This design was run with modified .lib files in place of the original ASAP7 PDK's. Gate delays, capacitances and power were changed (see the excerpt below), so these are not the results of the original ASAP7. The PDK's .lef, .gds and wire RC files are unchanged.

===== src/rtl/image_load_ctrl.sv =====
// Streams one RGB888 image into a slot of shared frame memory through a one-entry holding register.
// Optional idle-byte abort is built when LOAD_TIMEOUT_EN is defined.
module image_load_ctrl #(
   parameter int IMG_WIDTH       = 320,
   parameter int IMG_HEIGHT      = 240,
   parameter int BYTES_PER_PIXEL = 3,
   parameter int NUM_IMAGES      = 16,
   parameter int TIMEOUT_CYCLES  = 1000000
) (
   input  logic        clk,
   input  logic        rst,
   input  logic        start,
   input  logic [3:0]  load_index,
   input  logic [7:0]  byte_in,
   input  logic        byte_valid,
   output logic        byte_ready,
   output logic        mem_req,
   input  logic        mem_gnt,
   output logic [21:0] mem_addr,
   output logic [7:0]  mem_wdata,
   output logic        busy,
   output logic        done,
   output logic        error,
   output logic [17:0] byte_count
);

   localparam int BUFFER_SIZE = IMG_WIDTH * IMG_HEIGHT * BYTES_PER_PIXEL;

   typedef enum logic [1:0] {IDLE, LOAD, DONE} state_t;

   state_t      state_q, state_d;
   logic        hold_q, hold_d;
   logic [7:0]  wdata_q, wdata_d;
   logic [21:0] addr_q, addr_d;
   logic [21:0] base_q, base_d;
   logic [17:0] count_q, count_d;
   logic [17:0] acc_q, acc_d;
   logic        busy_q, busy_d;
   logic        done_q, done_d;
   logic        error_q, error_d;
   logic        write_done;
   logic        capture;

`ifdef LOAD_TIMEOUT_EN
   localparam int TO_W = $clog2(TIMEOUT_CYCLES + 1);
   logic [TO_W-1:0] to_q, to_d;
`endif

   assign byte_ready = (state_q == LOAD) && (!hold_q || mem_gnt) && (acc_q < 18'(BUFFER_SIZE));
   assign write_done = hold_q && mem_gnt;
   assign capture    = byte_valid && byte_ready;

   assign mem_req    = hold_q;
   assign mem_addr   = addr_q;
   assign mem_wdata  = wdata_q;
   assign busy       = busy_q;
   assign done       = done_q;
   assign error      = error_q;
   assign byte_count = count_q;

   always_comb begin
      state_d = state_q;
      hold_d  = hold_q;
      wdata_d = wdata_q;
      addr_d  = addr_q;
      base_d  = base_q;
      count_d = count_q;
      acc_d   = acc_q;
      busy_d  = busy_q;
      done_d  = 1'b0;
      error_d = error_q;
`ifdef LOAD_TIMEOUT_EN
      to_d    = to_q;
`endif
      case (state_q)
         IDLE: begin
            if (start) begin
               if (32'(load_index) < NUM_IMAGES) begin
                  state_d = LOAD;
                  busy_d  = 1'b1;
                  error_d = 1'b0;
                  count_d = '0;
                  acc_d   = '0;
                  base_d  = 22'(load_index) * 22'(BUFFER_SIZE);
`ifdef LOAD_TIMEOUT_EN
                  to_d    = '0;
`endif
               end else begin
                  error_d = 1'b1;
               end
            end
         end
         LOAD: begin
            if (write_done) begin
               hold_d  = 1'b0;
               count_d = count_q + 18'd1;
            end
            // A capture in the same cycle as a completion refills the register, keeping one byte per cycle.
            if (capture) begin
               hold_d  = 1'b1;
               wdata_d = byte_in;
               addr_d  = base_q + 22'(acc_q);
               acc_d   = acc_q + 18'd1;
            end
            if (write_done && (count_q == 18'(BUFFER_SIZE - 1))) begin
               state_d = DONE;
               busy_d  = 1'b0;
               done_d  = 1'b1;
            end
`ifdef LOAD_TIMEOUT_EN
            else if (capture) begin
               to_d = '0;
            end else if (to_q == TO_W'(TIMEOUT_CYCLES - 1)) begin
               state_d = IDLE;
               busy_d  = 1'b0;
               hold_d  = 1'b0;
               error_d = 1'b1;
            end else begin
               to_d = to_q + 1'b1;
            end
`endif
         end
         DONE: begin
            state_d = IDLE;
         end
         default: begin
            state_d = IDLE;
         end
      endcase
   end

   always_ff @(posedge clk) begin
      if (!rst) begin
         state_q <= IDLE;
         hold_q  <= 1'b0;
         wdata_q <= '0;
         addr_q  <= '0;
         base_q  <= '0;
         count_q <= '0;
         acc_q   <= '0;
         busy_q  <= 1'b0;
         done_q  <= 1'b0;
         error_q <= 1'b0;
`ifdef LOAD_TIMEOUT_EN
         to_q    <= '0;
`endif
      end else begin
         state_q <= state_d;
         hold_q  <= hold_d;
         wdata_q <= wdata_d;
         addr_q  <= addr_d;
         base_q  <= base_d;
         count_q <= count_d;
         acc_q   <= acc_d;
         busy_q  <= busy_d;
         done_q  <= done_d;
         error_q <= error_d;
`ifdef LOAD_TIMEOUT_EN
         to_q    <= to_d;
`endif
      end
   end

endmodule


===== config.mk =====
export PLATFORM = asap7
export DESIGN_NAME = image_load_ctrl
export DESIGN_NICKNAME = d
export VERILOG_FILES = /design/src/rtl/image_load_ctrl.sv
export SDC_FILE = /design/constraint.sdc
export NUM_CORES = 1
export LEC_CHECK = 0
export BUFFER_PORTS_ARGS = -buffer_cell BUFx2_ASAP7_75t_R
export CAP_MARGIN = 20
export CORE_MARGIN = 1
export CORE_UTILIZATION = 35
export CORNER = TC
export CTS_BUF_LIST = BUFx4_ASAP7_75t_R
export CTS_CLUSTER_DIAMETER = 15
export DETAILED_ROUTE_END_ITERATION = 10
export MAX_ROUTING_LAYER = M5
export SYNTH_ARGS = -nofsm -noshare
export SYNTH_HDL_FRONTEND = slang
export SYNTH_SLANG_ARGS = --single-unit
export TC_NLDM_LIB_FILES = /design/modified/asap7sc7p5t_AO_RVT_TT_nldm_211120.lib /design/modified/asap7sc7p5t_INVBUF_RVT_TT_nldm_220122.lib /design/modified/asap7sc7p5t_OA_RVT_TT_nldm_211120.lib /design/modified/asap7sc7p5t_SIMPLE_RVT_TT_nldm_211120.lib /design/modified/asap7sc7p5t_SEQ_RVT_TT_nldm_220123.lib
export TNS_END_PERCENT = 20

===== constraint.sdc =====
# times in ps, capacitances in fF
create_clock -name clk -period 325 [get_ports clk]
set_clock_uncertainty 15 [all_clocks]
set_input_delay 0 -clock clk [delete_from_list [all_inputs] [get_ports clk]]
set_output_delay 0 -clock clk [all_outputs]
set_load 1 [all_outputs]

===== asap7_excerpts/config.mk =====
# Some lines of asap7/config.mk
# The design's config.mk overrides what is set with ?=.
export DONT_USE_CELLS          = *x1p*_ASAP7* *xp*_ASAP7*
export DONT_USE_CELLS          += SDF* ICG*
export MIN_ROUTING_LAYER       ?= M2
export MIN_CLK_ROUTING_LAYER   ?= M4
export MAX_ROUTING_LAYER       ?= M7

===== asap7_excerpts/tech.lef =====
# Some lines of asap7/lef/asap7_tech_1x_201209.lef
LAYER M1
  TYPE ROUTING ;
  DIRECTION VERTICAL ;
  PITCH 0.036 ;
  WIDTH 0.018 ;
END M1
LAYER M2
  TYPE ROUTING ;
  DIRECTION HORIZONTAL ;
  WIDTH 0.018 ;
  PITCH 0.045 0.036 ;
END M2
LAYER M3
  TYPE ROUTING ;
  DIRECTION VERTICAL ;
  PITCH 0.036 ;
  WIDTH 0.018 ;
END M3
LAYER M4
  TYPE ROUTING ;
  DIRECTION HORIZONTAL ;
  PITCH 0.048 ;
  WIDTH 0.024 ;
END M4
LAYER M5
  TYPE ROUTING ;
  DIRECTION VERTICAL ;
  PITCH 0.048 ;
  WIDTH 0.024 ;
END M5
LAYER M6
  TYPE ROUTING ;
  DIRECTION HORIZONTAL ;
  PITCH 0.064 ;
  WIDTH 0.032 ;
END M6
LAYER M7
  TYPE ROUTING ;
  DIRECTION VERTICAL ;
  PITCH 0.064 ;
  WIDTH 0.032 ;
  TYPE ROUTING ;
  DIRECTION VERTICAL ;
END M7
# Some lines of asap7/lef/asap7sc7p5t_28_R_1x_220121a.lef
SITE asap7sc7p5t
  CLASS CORE ;
  SIZE 0.054 BY 0.270 ;
END asap7sc7p5t

===== asap7_excerpts/setRC.tcl =====
# Some lines of asap7/setRC.tcl
# Resistance in kohm and capacitance in fF, per um of wire. Final timing uses extracted values instead.
set_layer_rc -layer M2 -resistance 4.62311E-02 -capacitance 1.84542E-01
set_layer_rc -layer M3 -resistance 3.63251E-02 -capacitance 1.53955E-01
set_layer_rc -layer M4 -resistance 2.03083E-02 -capacitance 1.89434E-01
set_layer_rc -layer M5 -resistance 1.93005E-02 -capacitance 1.71593E-01
set_layer_rc -layer M6 -resistance 1.18619E-02 -capacitance 1.76146E-01
set_layer_rc -layer M7 -resistance 1.25311E-02 -capacitance 1.47030E-01
set_wire_rc -signal -resistance 3.23151E-02 -capacitance 1.73323E-01
set_wire_rc -clock -resistance 5.13971E-02 -capacitance 1.44549E-01

===== asap7_excerpts/modified/cells.lib =====
/* modified .lib: these are not the original PDK's values */
/* Excerpt of the modified library that the flow read. It holds, for a selection of cell families,
   the type with the most instances after synthesis (run 1). It also covers part of the worst setup
   path after layout (run 1). Some of that path's arcs have their delay table, with only the index
   points near the path's slews and loads. Of an arc's conditions, only those that set its delay on
   the path are kept. The other tables are samples, cut to their first index points. All files have
   the units and conditions of the first. Other cells, attributes and tables are omitted. */
/* /design/modified/asap7sc7p5t_AO_RVT_TT_nldm_211120.lib (modified) */
library (asap7sc7p5t_AO_RVT_TT_nldm_211120) {
  delay_model : table_lookup;
  capacitive_load_unit (1,ff);
  leakage_power_unit : "1pW";
  time_unit : "1ps";
  voltage_unit : "1V";
  nom_voltage : 0.7;
  lu_table_template (delay_template_7x7_x1) {
    variable_1 : input_net_transition;
    variable_2 : total_output_net_capacitance;
  }
  cell (AO21x1_ASAP7_75t_R) {
    area : 0.08748;
    leakage_power () {
      value : 98.2797;
    }
    pin (Y) {
      direction : output;
      function : "(A1 * A2) + (B)";
      timing () {
        related_pin : "A1";
        timing_sense : positive_unate;
        timing_type : combinational;
        cell_rise (delay_template_7x7_x1) {
          index_1 ("5, 10");
          index_2 ("0.72, 1.44");
          values ( \
            "15.9871, 19.1249", \
            "17.0494, 20.1857" \
          );
        }
      }
    }
    pin (A1) {
      direction : input;
      capacitance : 0.511543;
    }
    pin (A2) {
      direction : input;
      capacitance : 0.524418;
    }
    pin (B) {
      direction : input;
      capacitance : 0.525078;
    }
  }
}
/* /design/modified/asap7sc7p5t_INVBUF_RVT_TT_nldm_220122.lib (modified) */
library (asap7sc7p5t_INVBUF_RVT_TT_nldm_211120) {
  lu_table_template (delay_template_7x7_x1) {
    variable_1 : input_net_transition;
    variable_2 : total_output_net_capacitance;
  }
  power_lut_template (power_template_7x7_x1) {
    variable_1 : input_transition_time;
    variable_2 : total_output_net_capacitance;
  }
  cell (BUFx2_ASAP7_75t_R) {
    area : 0.0729;
    leakage_power () {
      value : 118.691;
    }
    pin (Y) {
      direction : output;
      function : "A";
      internal_power () {
        related_pin : "A";
        rise_power (power_template_7x7_x1) {
          index_1 ("5, 10, 20");
          index_2 ("1.44, 2.88, 5.76");
          values ( \
            "0.140772, 0.147504, 0.153583", \
            "0.13782, 0.143993, 0.150877", \
            "0.131674, 0.135615, 0.140035" \
          );
        }
      }
    }
    pin (A) {
      direction : input;
      capacitance : 0.475508;
    }
  }
  cell (BUFx6f_ASAP7_75t_R) {
    area : 0.1458;
    pin (Y) {
      direction : output;
      function : "A";
      timing () {
        related_pin : "A";
        timing_sense : positive_unate;
        timing_type : combinational;
        cell_rise (delay_template_7x7_x1) {
          index_1 ("40, 80, 160");
          index_2 ("23.04, 46.08, 92.16");
          values ( \
            "26.831, 37.3548, 58.3465", \
            "31.5899, 42.1391, 63.0931", \
            "38.0134, 48.5126, 69.5028" \
          );
        }
      }
    }
    pin (A) {
      direction : input;
      capacitance : 1.07055;
    }
  }
  cell (INVx1_ASAP7_75t_R) {
    area : 0.04374;
    leakage_power () {
      value : 46.0429;
    }
    pin (Y) {
      direction : output;
      function : "!A";
      timing () {
        related_pin : "A";
        timing_sense : negative_unate;
        timing_type : combinational;
        cell_rise (delay_template_7x7_x1) {
          index_1 ("5, 10");
          index_2 ("0.72, 1.44, 2.88");
          values ( \
            "4.14429, 5.90475, 9.3453", \
            "5.21962, 6.96954, 10.3877" \
          );
        }
      }
    }
    pin (A) {
      direction : input;
      capacitance : 0.564134;
    }
  }
}
/* /design/modified/asap7sc7p5t_OA_RVT_TT_nldm_211120.lib (modified) */
library (asap7sc7p5t_OA_RVT_TT_nldm_211120) {
  lu_table_template (delay_template_7x7_x1) {
    variable_1 : input_net_transition;
    variable_2 : total_output_net_capacitance;
  }
  power_lut_template (power_template_7x7_x1) {
    variable_1 : input_transition_time;
    variable_2 : total_output_net_capacitance;
  }
  cell (OA211x2_ASAP7_75t_R) {
    area : 0.11664;
    leakage_power () {
      value : 136.264;
    }
    pin (Y) {
      direction : output;
      function : "(A1 * B * C) + (A2 * B * C)";
      timing () {
        related_pin : "B";
        timing_sense : positive_unate;
        timing_type : combinational;
        when : "(A1 * A2 * C)";
        cell_fall (delay_template_7x7_x1) {
          index_1 ("5, 10, 20, 40");
          index_2 ("1.44, 2.88");
          values ( \
            "24.563, 27.3694", \
            "25.7848, 28.6147", \
            "28.0951, 30.9113", \
            "33.4095, 36.1885" \
          );
        }
      }
      internal_power () {
        related_pin : "C";
        when : "(!A1 * A2 * B)";
        rise_power (power_template_7x7_x1) {
          index_1 ("5, 10, 20");
          index_2 ("1.44, 2.88, 5.76");
          values ( \
            "0.109471, 0.113066, 0.117661", \
            "0.108324, 0.112001, 0.116911", \
            "0.107507, 0.110902, 0.115517" \
          );
        }
      }
    }
    pin (A1) {
      direction : input;
      capacitance : 0.409997;
    }
    pin (A2) {
      direction : input;
      capacitance : 0.434203;
    }
    pin (B) {
      direction : input;
      capacitance : 0.330802;
    }
    pin (C) {
      direction : input;
      capacitance : 0.339741;
    }
  }
}
/* /design/modified/asap7sc7p5t_SIMPLE_RVT_TT_nldm_211120.lib (modified) */
library (asap7sc7p5t_SIMPLE_RVT_TT_nldm_211120) {
  lu_table_template (delay_template_7x7_x1) {
    variable_1 : input_net_transition;
    variable_2 : total_output_net_capacitance;
  }
  cell (AND3x1_ASAP7_75t_R) {
    area : 0.08748;
    leakage_power () {
      value : 57.4332;
    }
    pin (Y) {
      direction : output;
      function : "(A * B * C)";
      timing () {
        related_pin : "C";
        timing_sense : positive_unate;
        timing_type : combinational;
        cell_rise (delay_template_7x7_x1) {
          index_1 ("5, 10");
          index_2 ("5.76, 11.52");
          values ( \
            "42.6046, 64.0981", \
            "43.524, 65.0205" \
          );
        }
      }
    }
    pin (A) {
      direction : input;
      capacitance : 0.648731;
    }
    pin (B) {
      direction : input;
      capacitance : 0.608317;
    }
    pin (C) {
      direction : input;
      capacitance : 0.607519;
    }
  }
  cell (AND5x1_ASAP7_75t_R) {
    area : 0.11664;
    pin (Y) {
      direction : output;
      function : "(A * B * C * D * E)";
      timing () {
        related_pin : "E";
        timing_sense : positive_unate;
        timing_type : combinational;
        cell_rise (delay_template_7x7_x1) {
          index_1 ("40, 80, 160");
          index_2 ("5.76, 11.52");
          values ( \
            "61.8154, 83.9556", \
            "65.6538, 87.841", \
            "70.7377, 93.1458" \
          );
        }
      }
    }
    pin (A) {
      direction : input;
      capacitance : 0.566999;
    }
    pin (B) {
      direction : input;
      capacitance : 0.514428;
    }
    pin (C) {
      direction : input;
      capacitance : 0.513407;
    }
    pin (D) {
      direction : input;
      capacitance : 0.51499;
    }
    pin (E) {
      direction : input;
      capacitance : 0.555526;
    }
  }
  cell (MAJx2_ASAP7_75t_R) {
    area : 0.13122;
    leakage_power () {
      value : 173.044;
    }
    pin (Y) {
      direction : output;
      function : "(A * B) + (A * C) + (B * C)";
      timing () {
        related_pin : "A";
        timing_sense : positive_unate;
        timing_type : combinational;
        cell_rise (delay_template_7x7_x1) {
          index_1 ("5, 10");
          index_2 ("1.44, 2.88");
          values ( \
            "11.3394, 13.3515", \
            "12.1113, 14.1194" \
          );
        }
      }
    }
    pin (A) {
      direction : input;
      capacitance : 0.519928;
    }
    pin (B) {
      direction : input;
      capacitance : 0.981108;
    }
    pin (C) {
      direction : input;
      capacitance : 0.834339;
    }
  }
  cell (NAND2x1_ASAP7_75t_R) {
    area : 0.08748;
    leakage_power () {
      value : 71.1637;
    }
    pin (Y) {
      direction : output;
      function : "(!A) + (!B)";
      timing () {
        related_pin : "B";
        timing_sense : negative_unate;
        timing_type : combinational;
        cell_fall (delay_template_7x7_x1) {
          index_1 ("10, 20, 40");
          index_2 ("0.72, 1.44, 2.88");
          values ( \
            "6.51498, 8.2196, 11.5316", \
            "8.17264, 10.487, 14.1966", \
            "10.323, 13.5194, 18.5337" \
          );
        }
      }
    }
    pin (A) {
      direction : input;
      capacitance : 1.14861;
    }
    pin (B) {
      direction : input;
      capacitance : 1.14878;
    }
  }
  cell (NOR2x1_ASAP7_75t_R) {
    area : 0.08748;
    leakage_power () {
      value : 49.2377;
    }
    pin (Y) {
      direction : output;
      function : "(!A * !B)";
      timing () {
        related_pin : "A";
        timing_sense : negative_unate;
        timing_type : combinational;
        cell_rise (delay_template_7x7_x1) {
          index_1 ("5, 10");
          index_2 ("0.72, 1.44, 2.88");
          values ( \
            "8.83134, 11.501, 16.7604", \
            "10.2621, 12.9529, 18.2395" \
          );
        }
      }
    }
    pin (A) {
      direction : input;
      capacitance : 0.921251;
    }
    pin (B) {
      direction : input;
      capacitance : 0.935806;
    }
  }
  cell (OR2x4_ASAP7_75t_R) {
    area : 0.11664;
    pin (Y) {
      direction : output;
      function : "(A) + (B)";
      timing () {
        related_pin : "A";
        timing_sense : positive_unate;
        timing_type : combinational;
        cell_rise (delay_template_7x7_x1) {
          index_1 ("20, 40");
          index_2 ("2.88, 5.76");
          values ( \
            "17.9225, 20.2002", \
            "21.9102, 24.1708" \
          );
        }
      }
    }
    pin (A) {
      direction : input;
      capacitance : 0.566073;
    }
    pin (B) {
      direction : input;
      capacitance : 0.582347;
    }
  }
  cell (OR3x1_ASAP7_75t_R) {
    area : 0.08748;
    leakage_power () {
      value : 64.2112;
    }
    pin (Y) {
      direction : output;
      function : "(A) + (B) + (C)";
    }
    pin (A) {
      direction : input;
      capacitance : 0.66249;
    }
    pin (B) {
      direction : input;
      capacitance : 0.619429;
    }
    pin (C) {
      direction : input;
      capacitance : 0.61975;
    }
  }
  cell (TIELOx1_ASAP7_75t_R) {
    area : 0.04374;
    leakage_power () {
      value : 1.17547;
    }
    pin (L) {
      direction : output;
      function : "0";
    }
  }
  cell (XNOR2x2_ASAP7_75t_R) {
    area : 0.16038;
    leakage_power () {
      value : 224.71;
    }
    pin (Y) {
      direction : output;
      function : "(A * B) + (!A * !B)";
      timing () {
        related_pin : "A";
        timing_sense : positive_unate;
        timing_type : combinational;
        when : "B";
        cell_rise (delay_template_7x7_x1) {
          index_1 ("5, 10, 20");
          index_2 ("1.44, 2.88, 5.76");
          values ( \
            "21.4503, 25.0704, 31.2872", \
            "22.5813, 26.2009, 32.4189", \
            "24.7835, 28.391, 34.5859" \
          );
        }
      }
    }
    pin (A) {
      direction : input;
      capacitance : 1.14773;
    }
    pin (B) {
      direction : input;
      capacitance : 1.10961;
    }
  }
}
/* /design/modified/asap7sc7p5t_SEQ_RVT_TT_nldm_220123.lib (modified) */
library (asap7sc7p5t_SEQ_RVT_TT_nldm_220123) {
  lu_table_template (delay_template_7x7) {
    variable_1 : input_net_transition;
    variable_2 : total_output_net_capacitance;
  }
  power_lut_template (passive_power_template_7x1) {
    variable_1 : input_transition_time;
  }
  cell (DFFHQNx1_ASAP7_75t_R) {
    area : 0.2916;
    leakage_power () {
      value : 195.276;
    }
    pin (QN) {
      direction : output;
      function : "IQN";
      timing () {
        related_pin : "CLK";
        timing_sense : non_unate;
        timing_type : rising_edge;
        cell_rise (delay_template_7x7) {
          index_1 ("5, 10, 20");
          index_2 ("5.76, 11.52");
          values ( \
            "52.5618, 69.5788", \
            "53.8082, 70.8252", \
            "56.1553, 73.1722" \
          );
        }
      }
    }
    pin (CLK) {
      direction : input;
      capacitance : 0.403526;
      internal_power () {
        when : "(!D * !QN)";
        fall_power (passive_power_template_7x1) {
          index_1 ("5, 10, 20");
          values ( \
            "0.499238, 0.496252, 0.49112" \
          );
        }
      }
    }
    pin (D) {
      direction : input;
      capacitance : 0.474999;
    }
    ff (IQN,IQNN) {
      clocked_on : "CLK";
      next_state : "!D";
    }
  }
}

The following results are with the modified .lib, not the original.
* Word level (Yosys, flattened, before mapping)
Index checks and enable logic that the tools add are counted.
** Storage, ports and cells
- Flip-flop bits (word level) :: 83
- Input bits :: 17
- Output and inout bits :: 53
- Logic and storage cells :: 52
** Operators by class
- Add/sub/neg operators :: 3
- Multiply operators :: 1
- $lt $le $gt $ge :: 1
- Equal/unequal tests :: 6
- Multiplexer cells :: 14
- Reductions and logical operators :: 18
** Operators by type and width (number)
- $pmux W18 S2 :: 2
- $mux W18 :: 3
- $add A18 B1 Y18 const B :: 2
- $add A22 B18 Y22 :: 1
- $eq A18 B18 Y1 const B :: 1
- $lt A18 B18 Y1 const B :: 1
- $mul A4 B8 Y12 const B :: 1
- $reduce_and A2 Y1 :: 5
- $reduce_and A3 Y1 :: 3
- $ne A2 B2 Y1 const B :: 3
- $logic_and A1 B1 Y1 :: 5
- $mux W1 :: 5
- $mux W2 :: 2
- $pmux W2 S2 :: 1
- $reduce_bool A2 Y1 :: 2
- $eq A2 B1 Y1 const B :: 1
- $logic_not A2 Y1 :: 1
- $ne A2 B1 Y1 const B :: 1
- $pmux W1 S2 :: 1
- $logic_not A1 Y1 :: 1
- $logic_or A1 B1 Y1 :: 1

* Logic depth before layout (Yosys ltp)
Gate-level depths: netlist (run 1).
- Word-level depth :: 7
- Mapped depth :: 11
- Mapped depth without buffers :: 9

* Worst setup path after synthesis (run 1)
No wires, ideal clock.
- Path kind :: register to register
- Start point :: register acc_q[13]
- End point :: register acc_q[6]
- Library setup time :: 14.1 ps
- Data arrival time :: 216.0 ps
- Required time :: 295.9 ps
- Setup slack :: 80.0 ps
- Stages on the path, launching flop included :: 9
- Buffers on the path :: 2
- Period minus slack after synthesis :: 245.0 ps
- Path through :: DFFHQNx1 > BUFx6f > AND5x1 > NOR2x1 > OA33x2 > BUFx6f > OR5x1 > NAND2x1 > AND3x2
** On the way
- Cells in the longest elaborated chain, start to end :: 5
** Ends and longest elaborated chain
- start, declared :: RTL line 37 : logic [17:0] acc_q, acc_d;
- start signal, assigned :: RTL line 140 : acc_q <= '0;
- start signal, assigned :: RTL line 154 : acc_q <= acc_d;
- $lt A18 B18 Y1 :: RTL line 49 : assign byte_ready = (state_q == LOAD) && (!hold_q || mem_gnt) && (acc_q < 18'(BUFFER_SIZE));
- $logic_and A1 B1 Y1 :: RTL line 49
- $logic_and A1 B1 Y1 :: RTL line 51 : assign capture = byte_valid && byte_ready;
- $ne A2 B2 Y1 (no line)
- $reduce_and A3 Y1 (no line)
No other way between the ends.
A chain may end at the register's enable or synchronous reset.

* Worst setup path after layout (run 1)
- Start point :: register acc_q[14]
- End point :: register addr_q[0], in the netlist mem_addr[0]
** On the way
- Cells in the longest elaborated chain, start to end :: 4
** Ends and longest elaborated chain
- $lt A18 B18 Y1 :: RTL line 49
- $logic_and A1 B1 Y1 :: RTL line 49
- $logic_and A1 B1 Y1 :: RTL line 51
- $reduce_and A2 Y1 (no line)
- end signal, assigned :: RTL line 151 : addr_q <= addr_d;
- end, declared :: RTL line 34 : logic [21:0] addr_q, addr_d;
No other way between the ends.

* The excerpt's cells in the synthesized netlist (run 1)
** Cells by type
- DFFHQNx1 :: number 81, area 23.620 µm²
- INVx1 :: number 71, area 3.106 µm²
- BUFx2 :: number 67, area 4.884 µm²
- OA211x2 :: number 39, area 4.549 µm²
- NAND2x1 :: number 35, area 3.062 µm²
- AND3x1 :: number 24, area 2.100 µm²
- OR3x1 :: number 20, area 1.750 µm²
- XNOR2x2 :: number 16, area 2.566 µm²
- AO21x1 :: number 10, area 0.875 µm²
- NOR2x1 :: number 10, area 0.875 µm²
- MAJx2 :: number 5, area 0.656 µm²
- BUFx6f :: number 4, area 0.583 µm²
- AND5x1 :: number 2, area 0.233 µm²
- OR2x4 :: number 1, area 0.117 µm²
- TIELOx1 :: number 1, area 0.044 µm²
- types not in the excerpt (21) :: number 121, area 13.574 µm²
- all cells :: number 507, area 62.592 µm²

* Slew, load and delay along the final worst setup path (run 1)
Extracted parasitics: loads include the wires, and delays are computed at the effective capacitance, not at the whole load.
** Start of the path
- Path kind :: register to register
- Launch clock arrival :: 41.3 ps
** Arcs
- DFFHQNx1 :: timing arc CLK -> QN, transitions rise -> rise, input wire delay 0.0 ps, input transition 17.3 ps, fanout 7, load 5.85 fF, arc delay 55.6 ps, arrival at the output 96.9 ps
- AND5x1 :: timing arc E -> Y, transitions rise -> rise, input wire delay 0.3 ps, input transition 45.5 ps, fanout 2, load 1.81 fF, arc delay 47.1 ps, arrival at the output 144.3 ps
- OR2x4 :: timing arc A -> Y, transitions rise -> rise, input wire delay 0.2 ps, input transition 24.2 ps, fanout 2, load 1.49 fF, arc delay 17.6 ps, arrival at the output 162.1 ps
- AND3x1 :: timing arc C -> Y, transitions rise -> rise, input wire delay 0.2 ps, input transition 6.5 ps, fanout 12, load 10.75 fF, arc delay 60.7 ps, arrival at the output 223.0 ps
- BUFx6f :: timing arc A -> Y, transitions rise -> rise, input wire delay 1.6 ps, input transition 97.1 ps, fanout 35, load 28.02 fF, arc delay 32.7 ps, arrival at the output 257.3 ps
- NAND2x1 :: timing arc B -> Y, transitions rise -> fall, input wire delay 1.7 ps, input transition 35.6 ps, fanout 2, load 1.53 fF, arc delay 13.1 ps, arrival at the output 272.1 ps
- OA211x2 :: timing arc B -> Y, transitions fall -> fall, input wire delay 0.1 ps, input transition 15.3 ps, fanout 1, load 0.55 fF, arc delay 25.3 ps, arrival at the output 297.4 ps
** End of the path
- Data arrival time :: 297.5 ps
- Required time :: 348.4 ps
- Setup slack :: 50.9 ps

The following results are with the modified .lib, not the original.
==> impl_results.md, run 1 <==
* Share of cells above drive strength 1 at 45.1%
* Syn Nets at approximately 530
* Highest clock rate at between 3 and 4 GHz
* DR vias/cell at about 6.3
* Most frequent cells in the layout: BUFx2, DFFHQNx1, INVx1, OA211x2, NAND2x1
* CTS tree: built
* Post-CTS sizing at 0
* RSZ-0062 raised after global routing: false
* End of the worst register-to-register path: mem_addr[0]$_SDFFE_PN0P_
* Avg WL per Cell at about 1.7 um
* Fin crit period at about 270 ps
* Net count, final at about 600
* Reg2reg setup slack at ~50 ps
* CP required at around 350 ps
* Utilization after layout at between 30 and 40%
* Yosys reg bits at 81
* Register area share after synthesis at a little under two fifths
* CTS buffer count at 9
* Hold Crit Depth at 5
* Die H at ~15 um
* Hold Buf Count CTS at 45
* Min-Delay Startpoint: load_index[3]
* Pin count of the biggest net entering global routing at between 50 and 60
* Die area at 236 um2
* Post-Synthesis Cells at between 500 and 600
* Final ANT Viol Nets at 0
* Most common cell after layout, fill and taps aside: BUFx2
* Post-route insts no fill at 668
* Final Cycle Share at 84.3%
* Critical path arrival at slightly below 300 ps
* Cell count along the critical path at 6
* VDD IR max at 0.00195 V
* Area share of the largest cell type after synthesis at 37.7%
* Placed cells at roughly 610
* Crit path capture type: register
* Worst-skew pair later-pin latency at 42 ps
* Crit path launch type: register
* Reg2Reg Launch Point: acc_q[14]$_SDFFE_PN0P_
* Initial Util at between 30% and 40%
* I/O pins at 70
* Iteration-0 DRC Markers at around 120
* Cells along the critical path: AND5x1 -> OR2x4 -> AND3x1 -> BUFx6f -> NAND2x1 -> OA211x2
* Final Wtd Congestion at between 0.5 and 0.6
* Max_cap viols at 0
* Least-Margin Pin Slew at 119 ps
* Status: complete, no violations
* Clock sinks at 81
* Synth warn at 1
* Vias post-DR at approximately 4.2k
* Synth top area cells: DFFHQNx1, BUFx2, OA211x2
* Delay-heaviest family, CP: simple AND/OR/NAND/NOR gates
* DRT Pass-1 Iters at 2
* Cell variety after synth at 36
* DPL Wire Length at around 800 um
* Area Overhead vs Synth at 12.6%
* Worst-path maximum fanout at 35
* Slowest stage cell, crit path: AND3x1
* Setup_tns at 0 ps
* H-tree depth at 3
* All-Layer GR Usage at under 10%
* Worst setup path category: register to register
* Largest area contributor in the netlist: DFFHQNx1
* Diodes inserted at 0
* Final Hold Fails at 0
* Clock tree buffer depth at 2
* Crit-path max cell delay at around 61 ps
* Clock slew at reported path FFs at roughly 17 ps
* Hold Crit Class: input port to register
* Post-Syn Area at ~63 um2
* Core area at roughly 180 um2
* PortBufs at 68
* Fill count at a little under 900
* Final WL at 1.13 mm
* CTS root buf: BUFx4
* Leakage at ~0.053 uW
* Worst reg-to-reg path cell count at 6
* Finish-stage setup viols at 0
* Remaining Overflow, GRT at 0
* First-pass GRT wire length at ~1.9 mm
* Hold path endpoint: base_q[13]$_SDFFE_PN0P_
* Pins Over Slew Limit at 0
* # Post-CTS Setup Buffers at 0
* CP bufs+invs at 1
* Row cnt at just under 50
* Power per cell area at ~7000 nW/um2
* Vias in the first global route at a little over 4k
* Die width at roughly 15 um
* Max_slew headroom at between 60% and 70%
* Syn avg cell area at 0.123 um2
* DRC Markers at 0
==> through the flow <==
step	cell area, um2	setup WS, ps	power, uW	hold WS (ps)
2_1_floorplan	62.6	80.0	339	0.0192
3_3_place_gp	65.4	57.5	346	12.4
3_5_place_dp	65.4	52.9	347	12.6
4_1_cts	70.5	49.6	503	1.15
5_1_grt	70.5	41.5	516	0.840
6_report	70.5	50.9	498	3.03
==> cell usage after synthesis (all sizes together) <==
library cell	number
DFFHQN	81
BUF	72
INV	71
OA211	39
NAND2	35
AND3	27
OR3	20
AND2	19
OR2	19
XNOR2	19
OR4	17
OAI21	12
OA21	11
AO21	10
NOR2	10
AND4	8
OR5	8
MAJ	5
XOR2	4
AO221	3
AOI21	3
NOR3	3
AND5	2
AO211	2
AOI211	2
FA	1
NAND3	1
OA22	1
OA33	1
TIELO	1
==> metal layers <==
metal  vias up  GRT usage, %  wire length (um)
M2        2232          13.9               490
M5           0          1.74                32
M6           0             -                 0
M4          33          2.47                87
M1        1761             -                 -
M7           -             -                 0
M3         165          11.4               514
==> cells by family after synthesis <==
logic type / share of synthesized area (%)
AO/OA/AOI/OAI: 15.7
XOR/XNOR: 5.96
adder cells (fa/ha/maj): 1.37
buffers and inverters: 13.8
flip-flops: 37.7
other: 0.0699
AND/OR/NAND/NOR: 25.3
==> power by group <==
part	internal, uW	switching (uW)
sequential	269	7.66
clock	49.4	104
combinational	30.8	37.6
total	349	149
==> layout make-up <==
class / instances / area, um2 / area share (%)
tie: 1 / 0.0437 / 0.0621
clock buffer: 9 / 0.919 / 1.30
tap: 98 / 2.86 / 4.05
clock inverter: 7 / 0.846 / 1.20
inverter: 71 / 3.11 / 4.41
sequential: 81 / 23.6 / 33.5
multi-input combinational: 282 / 30.3 / 42.9
timing repair buffer: 119 / 8.82 / 12.5
==> registers in the layout (all words and copies together) (netlist names) <==
| name | count |
|---|---|
| byte_count | 18 |
| busy | 1 |
| state_q | 2 |
| mem_wdata | 8 |
| done | 1 |
| mem_req | 1 |
| mem_addr | 22 |
| base_q | 10 |
| acc_q | 18 |
==> worst max path at each step <==
stage / end / start / slack (ps)
final: mem_addr[0]$_SDFFE_PN0P_ / acc_q[14]$_SDFFE_PN0P_ / 51
after global routing: mem_addr[0]$_SDFFE_PN0P_ / acc_q[14]$_SDFFE_PN0P_ / 42
after CTS: mem_addr[0]$_SDFFE_PN0P_ / acc_q[14]$_SDFFE_PN0P_ / 50
after detailed placement: mem_addr[0]$_SDFFE_PN0P_ / acc_q[12]$_SDFFE_PN0P_ / 53
after global placement: mem_addr[0]$_SDFFE_PN0P_ / acc_q[12]$_SDFFE_PN0P_ / 58
after floorplan: acc_q[6]$_SDFFE_PN0P_ / acc_q[13]$_SDFFE_PN0P_ / 80
==> worst register-to-register path, stage by stage (launching register included) <==
cell      delay [ps]
DFFHQNx1          56
AND5x1            47
OR2x4             18
AND3x1            61
BUFx6f            34
NAND2x1           15
OA211x2           25
(Power assumes the default switching activity.)
==> inputs of run 2 (changes only) <==
clock period = 240 ps   (was 325 ps; I/O delays follow)
The following results are with the modified .lib, not the original.
==> impl_results.md, run 2 (synthesis results as in run 1) <==
* Share of cells above drive strength 1 at just under 50%
* Tot Pwr at 678 uW
* Utilization after layout at a little over two fifths
* First-pass GRT wire length at just under 2 mm
* Final ANT Viol Nets at 0
* Min-Delay Startpoint: load_index[3]
* DR vias/cell at just over 6
* Hold Crit Class: input port to register
* Max_slew headroom at 82.1%
* Vias in the first global route at 4244
* Clock sinks at 81
* Clock tree buffer depth at 2
* Worst-skew pair later-pin latency at 42 ps
* Max reg flops at 22
* Die H at roughly 15 um
* Final Cycle Share at approximately 100%
* H-tree depth at 3
* Slowest stage cell, crit path: DFFHQNx1
* Die width at around 15 um
* Critical path arrival at 259 ps
* CTS buffer count at 9
* Post-route design area at about 75 um2
* Delay-heaviest family, CP: simple AND/OR/NAND/NOR gates
* PortBufs at 68
* Final Hold Fails at 0
* Least-Margin Pin Slew at ~57 ps
* VDD IR max at about 0.0027 V
* Most common cell after layout, fill and taps aside: BUFx2
* Status: complete, no violations
* Iteration-0 DRC Markers at 84
* Final WL at 1.18 mm
* Reg2Reg Launch Point: acc_q[15]$_SDFFE_PN0P_
* Crit path capture type: register
* Crit-path max cell delay at roughly 50 ps
* Worst-path maximum fanout at 5
* CP bufs+invs at 1
* CP Launch Point: acc_q[15]$_SDFFE_PN0P_
* Finish-stage setup viols at 0
* Initial Util at between 30% and 40%
* Row cnt at slightly below 50
* Avg WL per Cell at 1.65 um
* I/O pins at 70
* Final WS setup at 4.74 ps
* CP required at between 200 and 300 ps
* Core area at between 150 and 200 um2
* Post-Place Setup Slack at roughly 2.5 ps
* Remaining Overflow, GRT at 0
* Cells along the critical path: XNOR2x1 -> OR5x1 -> AND3x1 -> AO221x2 -> BUFx3 -> AND4x1 -> OR4x1
* Clock slew at reported path FFs at about 15 ps
* Leakage at roughly 0.061 uW
* Pins Over Slew Limit at 0
* DRC Markers at 0
* Vias post-DR at 4374
* Pin count of the biggest net entering global routing at 34
* Crit path launch type: register
* Worst hold slack at approximately 3.1 ps
* Worst setup path category: register to register
* Max_cap viols at 0
* Final Wtd Congestion at ~0.57
* Die area at around 240 um2
* Highest clock rate at approximately 4.3 GHz
* All-Layer GR Usage at under 10%
* DPL Wire Length at 867 um
* CTS tree: built
* Area Overhead vs Synth at 19.2%
* Net count, final at 629
* RSZ-0062 raised after global routing: true
* Fin crit period at approximately 240 ps
* Area after DPL at 69.3 um2
* CTS root buf: BUFx4
* Most frequent cells in the layout: BUFx2, DFFHQNx1, INVx1, BUFx3, OA211x2
* DRT Pass-1 Iters at 4
* Diodes inserted at 0
* Power per cell area at roughly 9100 nW/um2
-- run 2: stage by stage --
step | instances | TNS (ps)
4_1_cts | 713 | 0
2_1_floorplan | 507 | 0
3_3_place_gp | 647 | 0
3_5_place_dp | 647 | 0
6_report | 714 | 0
5_1_grt | 714 | -0.965
-- run 2: report_power, final --
group | internal (uW) | switching [uW]
sequential | 365 | 7.70
clock | 73.4 | 127
combinational | 49.3 | 55.6
-- run 2: layer usage --
| layer | track usage [%] | vias to the layer above | part of all wire [%] | wire [um] |
|---|---|---|---|---|
| M2 | 14.2 | 2315 | 43 | 502 |
| M6 | - | 0 | 0 | 0 |
| M1 | - | 1856 | - | - |
| M7 | - | - | 0 | 0 |
| M3 | 12.4 | 174 | 46 | 547 |
| M4 | 3.08 | 29 | 8.7 | 102 |
| M5 | 1.26 | 0 | 2.1 | 25 |
-- run 2: worst paths after layout --
check / depth (start not counted) / end / slack [ps]
setup reg to reg: 7 / mem_addr[20]$_SDFFE_PN0P_ / 5
hold reg to reg: 2 / busy$_SDFFE_PN0P_ / 34
hold / removal: 5 / base_q[13]$_SDFFE_PN0P_ / 3
setup / recovery: 7 / mem_addr[20]$_SDFFE_PN0P_ / 5
-- run 2: final cells by class --
cell class | instances | area (um2)
Multi-Input combinational cell | 282 | 30.5
Clock buffer | 11 | 1.12
Fill cell | 886 | 102
Inverter | 71 | 3.11
Tie cell | 1 | 0.0437
Tap cell | 98 | 2.86
Timing Repair Buffer | 165 | 13.0
Clock inverter | 5 | 0.365
Sequential cell | 81 | 23.6
-- run 2: repair_timing --
item | in CTS | in global routing
resized for setup | 0 | 2
pin swaps | 1 | 1
setup endpoints to repair | 1 | 10
hold endpoints to repair | 36 | 0
setup buffers | 1 | 1
hold buffers | 49 | 0
-- run 2: tightest hold or removal path, stage by stage --
cell and delay (ps):
BUFx2 10, BUFx2 13, BUFx2 13, OA211x2 20
BUFx2 12
==> inputs of run 3 (changes only) <==
clock period = 210 ps   (was 240 ps; I/O delays follow)
The following results are with the modified .lib, not the original.
==> impl_results.md, run 3 (synthesis results as in run 1) <==
* Pin count of the biggest net entering global routing at 51
* Min-Delay Startpoint: load_index[1]
* Diodes inserted at 0
* Final WL at roughly 1.2 mm
* Delay-heaviest family, CP: simple AND/OR/NAND/NOR gates
* Hold Crit Depth at 5
* Slowest stage cell, crit path: DFFHQNx1
* Power per cell area at ~10000 nW/um2
* Cell count along the critical path at 7
* Final Wtd Congestion at 0.568
* Status: complete, but fails checks
* VDD IR max at approximately 0.0037 V
* Area Overhead vs Synth at 27.1%
* Final WS setup at -18.9 ps
* Clk pwr share at between 20% and 30%
* I/O pins at 70
* Max reg flops at 22
* Max_slew headroom at around 77%
* DRT Pass-1 Iters at 4
* Placed cells at roughly 690
* Most common cell after layout, fill and taps aside: BUFx2
* Worst setup path category: register to register
* CP required at about 230 ps
* Post-Place Setup Slack at -19.1 ps
* Die width at approximately 15 um
* Hold Crit Class: input port to register
* PortBufs at between 60 and 70
* Die area at ~240 um2
* Crit path launch type: register
* Cells along the critical path: BUFx3 -> AND5x2 -> NOR2x1 -> OA33x2 -> OR4x1 -> XOR2x2 -> AND2x2
* Most frequent cells in the layout: BUFx2, BUFx3, DFFHQNx1, INVx1, OA211x2
* Comb power frac at 16.7%
* Core area at around 180 um2
* Violated checks: setup timing
* Initial Util at approximately 35%
* Worst-path maximum fanout at 3
* DRC Markers at 0
* Final ANT Viol Nets at 0
* Crit-path max cell delay at 40 ps
* Least-Margin Pin Slew at around 73 ps
* Row cnt at slightly below 50
* All-Layer GR Usage at approximately 8.4%
* H-tree depth at 3
* First-pass GRT wire length at a little under 2 mm
* Net count, final at between 600 and 700
* CTS tree: built
* CP bufs+invs at 1
* Sequential Power Share at a little over half
* Avg WL per Cell at 1.59 um
* Total internal power at between 500 and 600 uW
* Highest clock rate at ~4.4 GHz
* Switch Pwr at between 200 and 250 uW
* RSZ-0062 raised after global routing: true
* Leakage at 0.0691 uW
* Sw Ratio at ~28%
* Iteration-0 DRC Markers at around 110
* CP Launch Point: acc_q[11]$_SDFFE_PN0P_
* Reg2Reg Launch Point: acc_q[11]$_SDFFE_PN0P_
* Worst reg-to-reg path cell count at 7
* Pins Over Slew Limit at 0
* Critical path arrival at about 250 ps
* Die H at 15.4 um
* DR vias/cell at 6.07
* DPL Wire Length at 888 um
* CTS root buf: BUFx4
* Vias in the first global route at 4467
* Crit path capture type: register
* Final Cycle Share at 109%
* Remaining Overflow, GRT at 0
* Post-route insts no fill at 762
* Vias post-DR at between 4k and 5k
* Clock slew at reported path FFs at between 15 and 20 ps
* CTS buffer count at 9
* Clock sinks at 81
* Worst-skew pair later-pin latency at 41 ps
* Max_cap viols at 0
* Share of cells above drive strength 1 at between 50% and 60%
* Fin crit period at ~230 ps
* Clock tree buffer depth at 2
* Final Hold Fails at 0
* Finish-stage setup viols at 26
## run 3: worst paths after layout
check / endpoint / slack [ps]
worst max-delay path: acc_q[16]$_SDFFE_PN0P_ / -19
worst min-delay path: base_q[17]$_SDFFE_PN0P_ / 4
worst max register to register: acc_q[16]$_SDFFE_PN0P_ / -19
worst min register to register: busy$_SDFFE_PN0P_ / 34
## run 3: worst register-to-register path: cells and delay by family, from the launching register on
family          cells  stage delay [ps]
compound gates      1               31
flops               1               40
xor+xnor            1               32
simple gates        4               88
buf+inv             1               13
## run 3: final cells by class
type	count	area, um2
Tap cell	98	2.86
Timing Repair Buffer	213	17.5
Fill cell	887	96.9
Sequential cell	81	23.6
Clock buffer	10	1.02
Multi-Input combinational cell	282	30.9
Tie cell	1	0.0437
Clock inverter	6	0.510
Inverter	71	3.12
## run 3: routing by layer
layer | vias to the layer above | wire [um] | global-route usage, %
M7 | - | 0 | -
M6 | 0 | 0 | -
M5 | 0 | 30 | 1.72
M4 | 32 | 102 | 2.45
M3 | 183 | 571 | 12.9
M2 | 2461 | 506 | 14.5
M1 | 1950 | - | -
## run 3: through the flow
step	power (uW)	instance area (um2)	setup TNS, ps	util (%)	hold slack, ps
after floorplan	525	62.8	-557	-	0.0192
after global placement	550	72.8	-416	41.3	12.3
after detailed placement	551	72.8	-462	41.3	12.8
after CTS	787	79.1	-294	44.8	0.425
after global routing	811	79.6	-558	45.1	2.30
final	783	79.6	-279	45.1	4.06
## run 3: power groups by stage
stage	clock network, uW	registers, uW	logic, uW
floorplan	0	438	87.1
global placement	0	438	111
detailed placement	0	438	112
CTS	233	425	129
global route	247	425	139
finish	227	425	130
## run 3: timing repair
item | in CTS | in global routing
setup buffers | 9 | 2
hold endpoints to repair | 26 | 1
pin swaps | 41 | 14
resized for setup | 8 | 2
cloned | 0 | 1
hold buffers | 47 | 1
setup endpoints to repair | 45 | 52
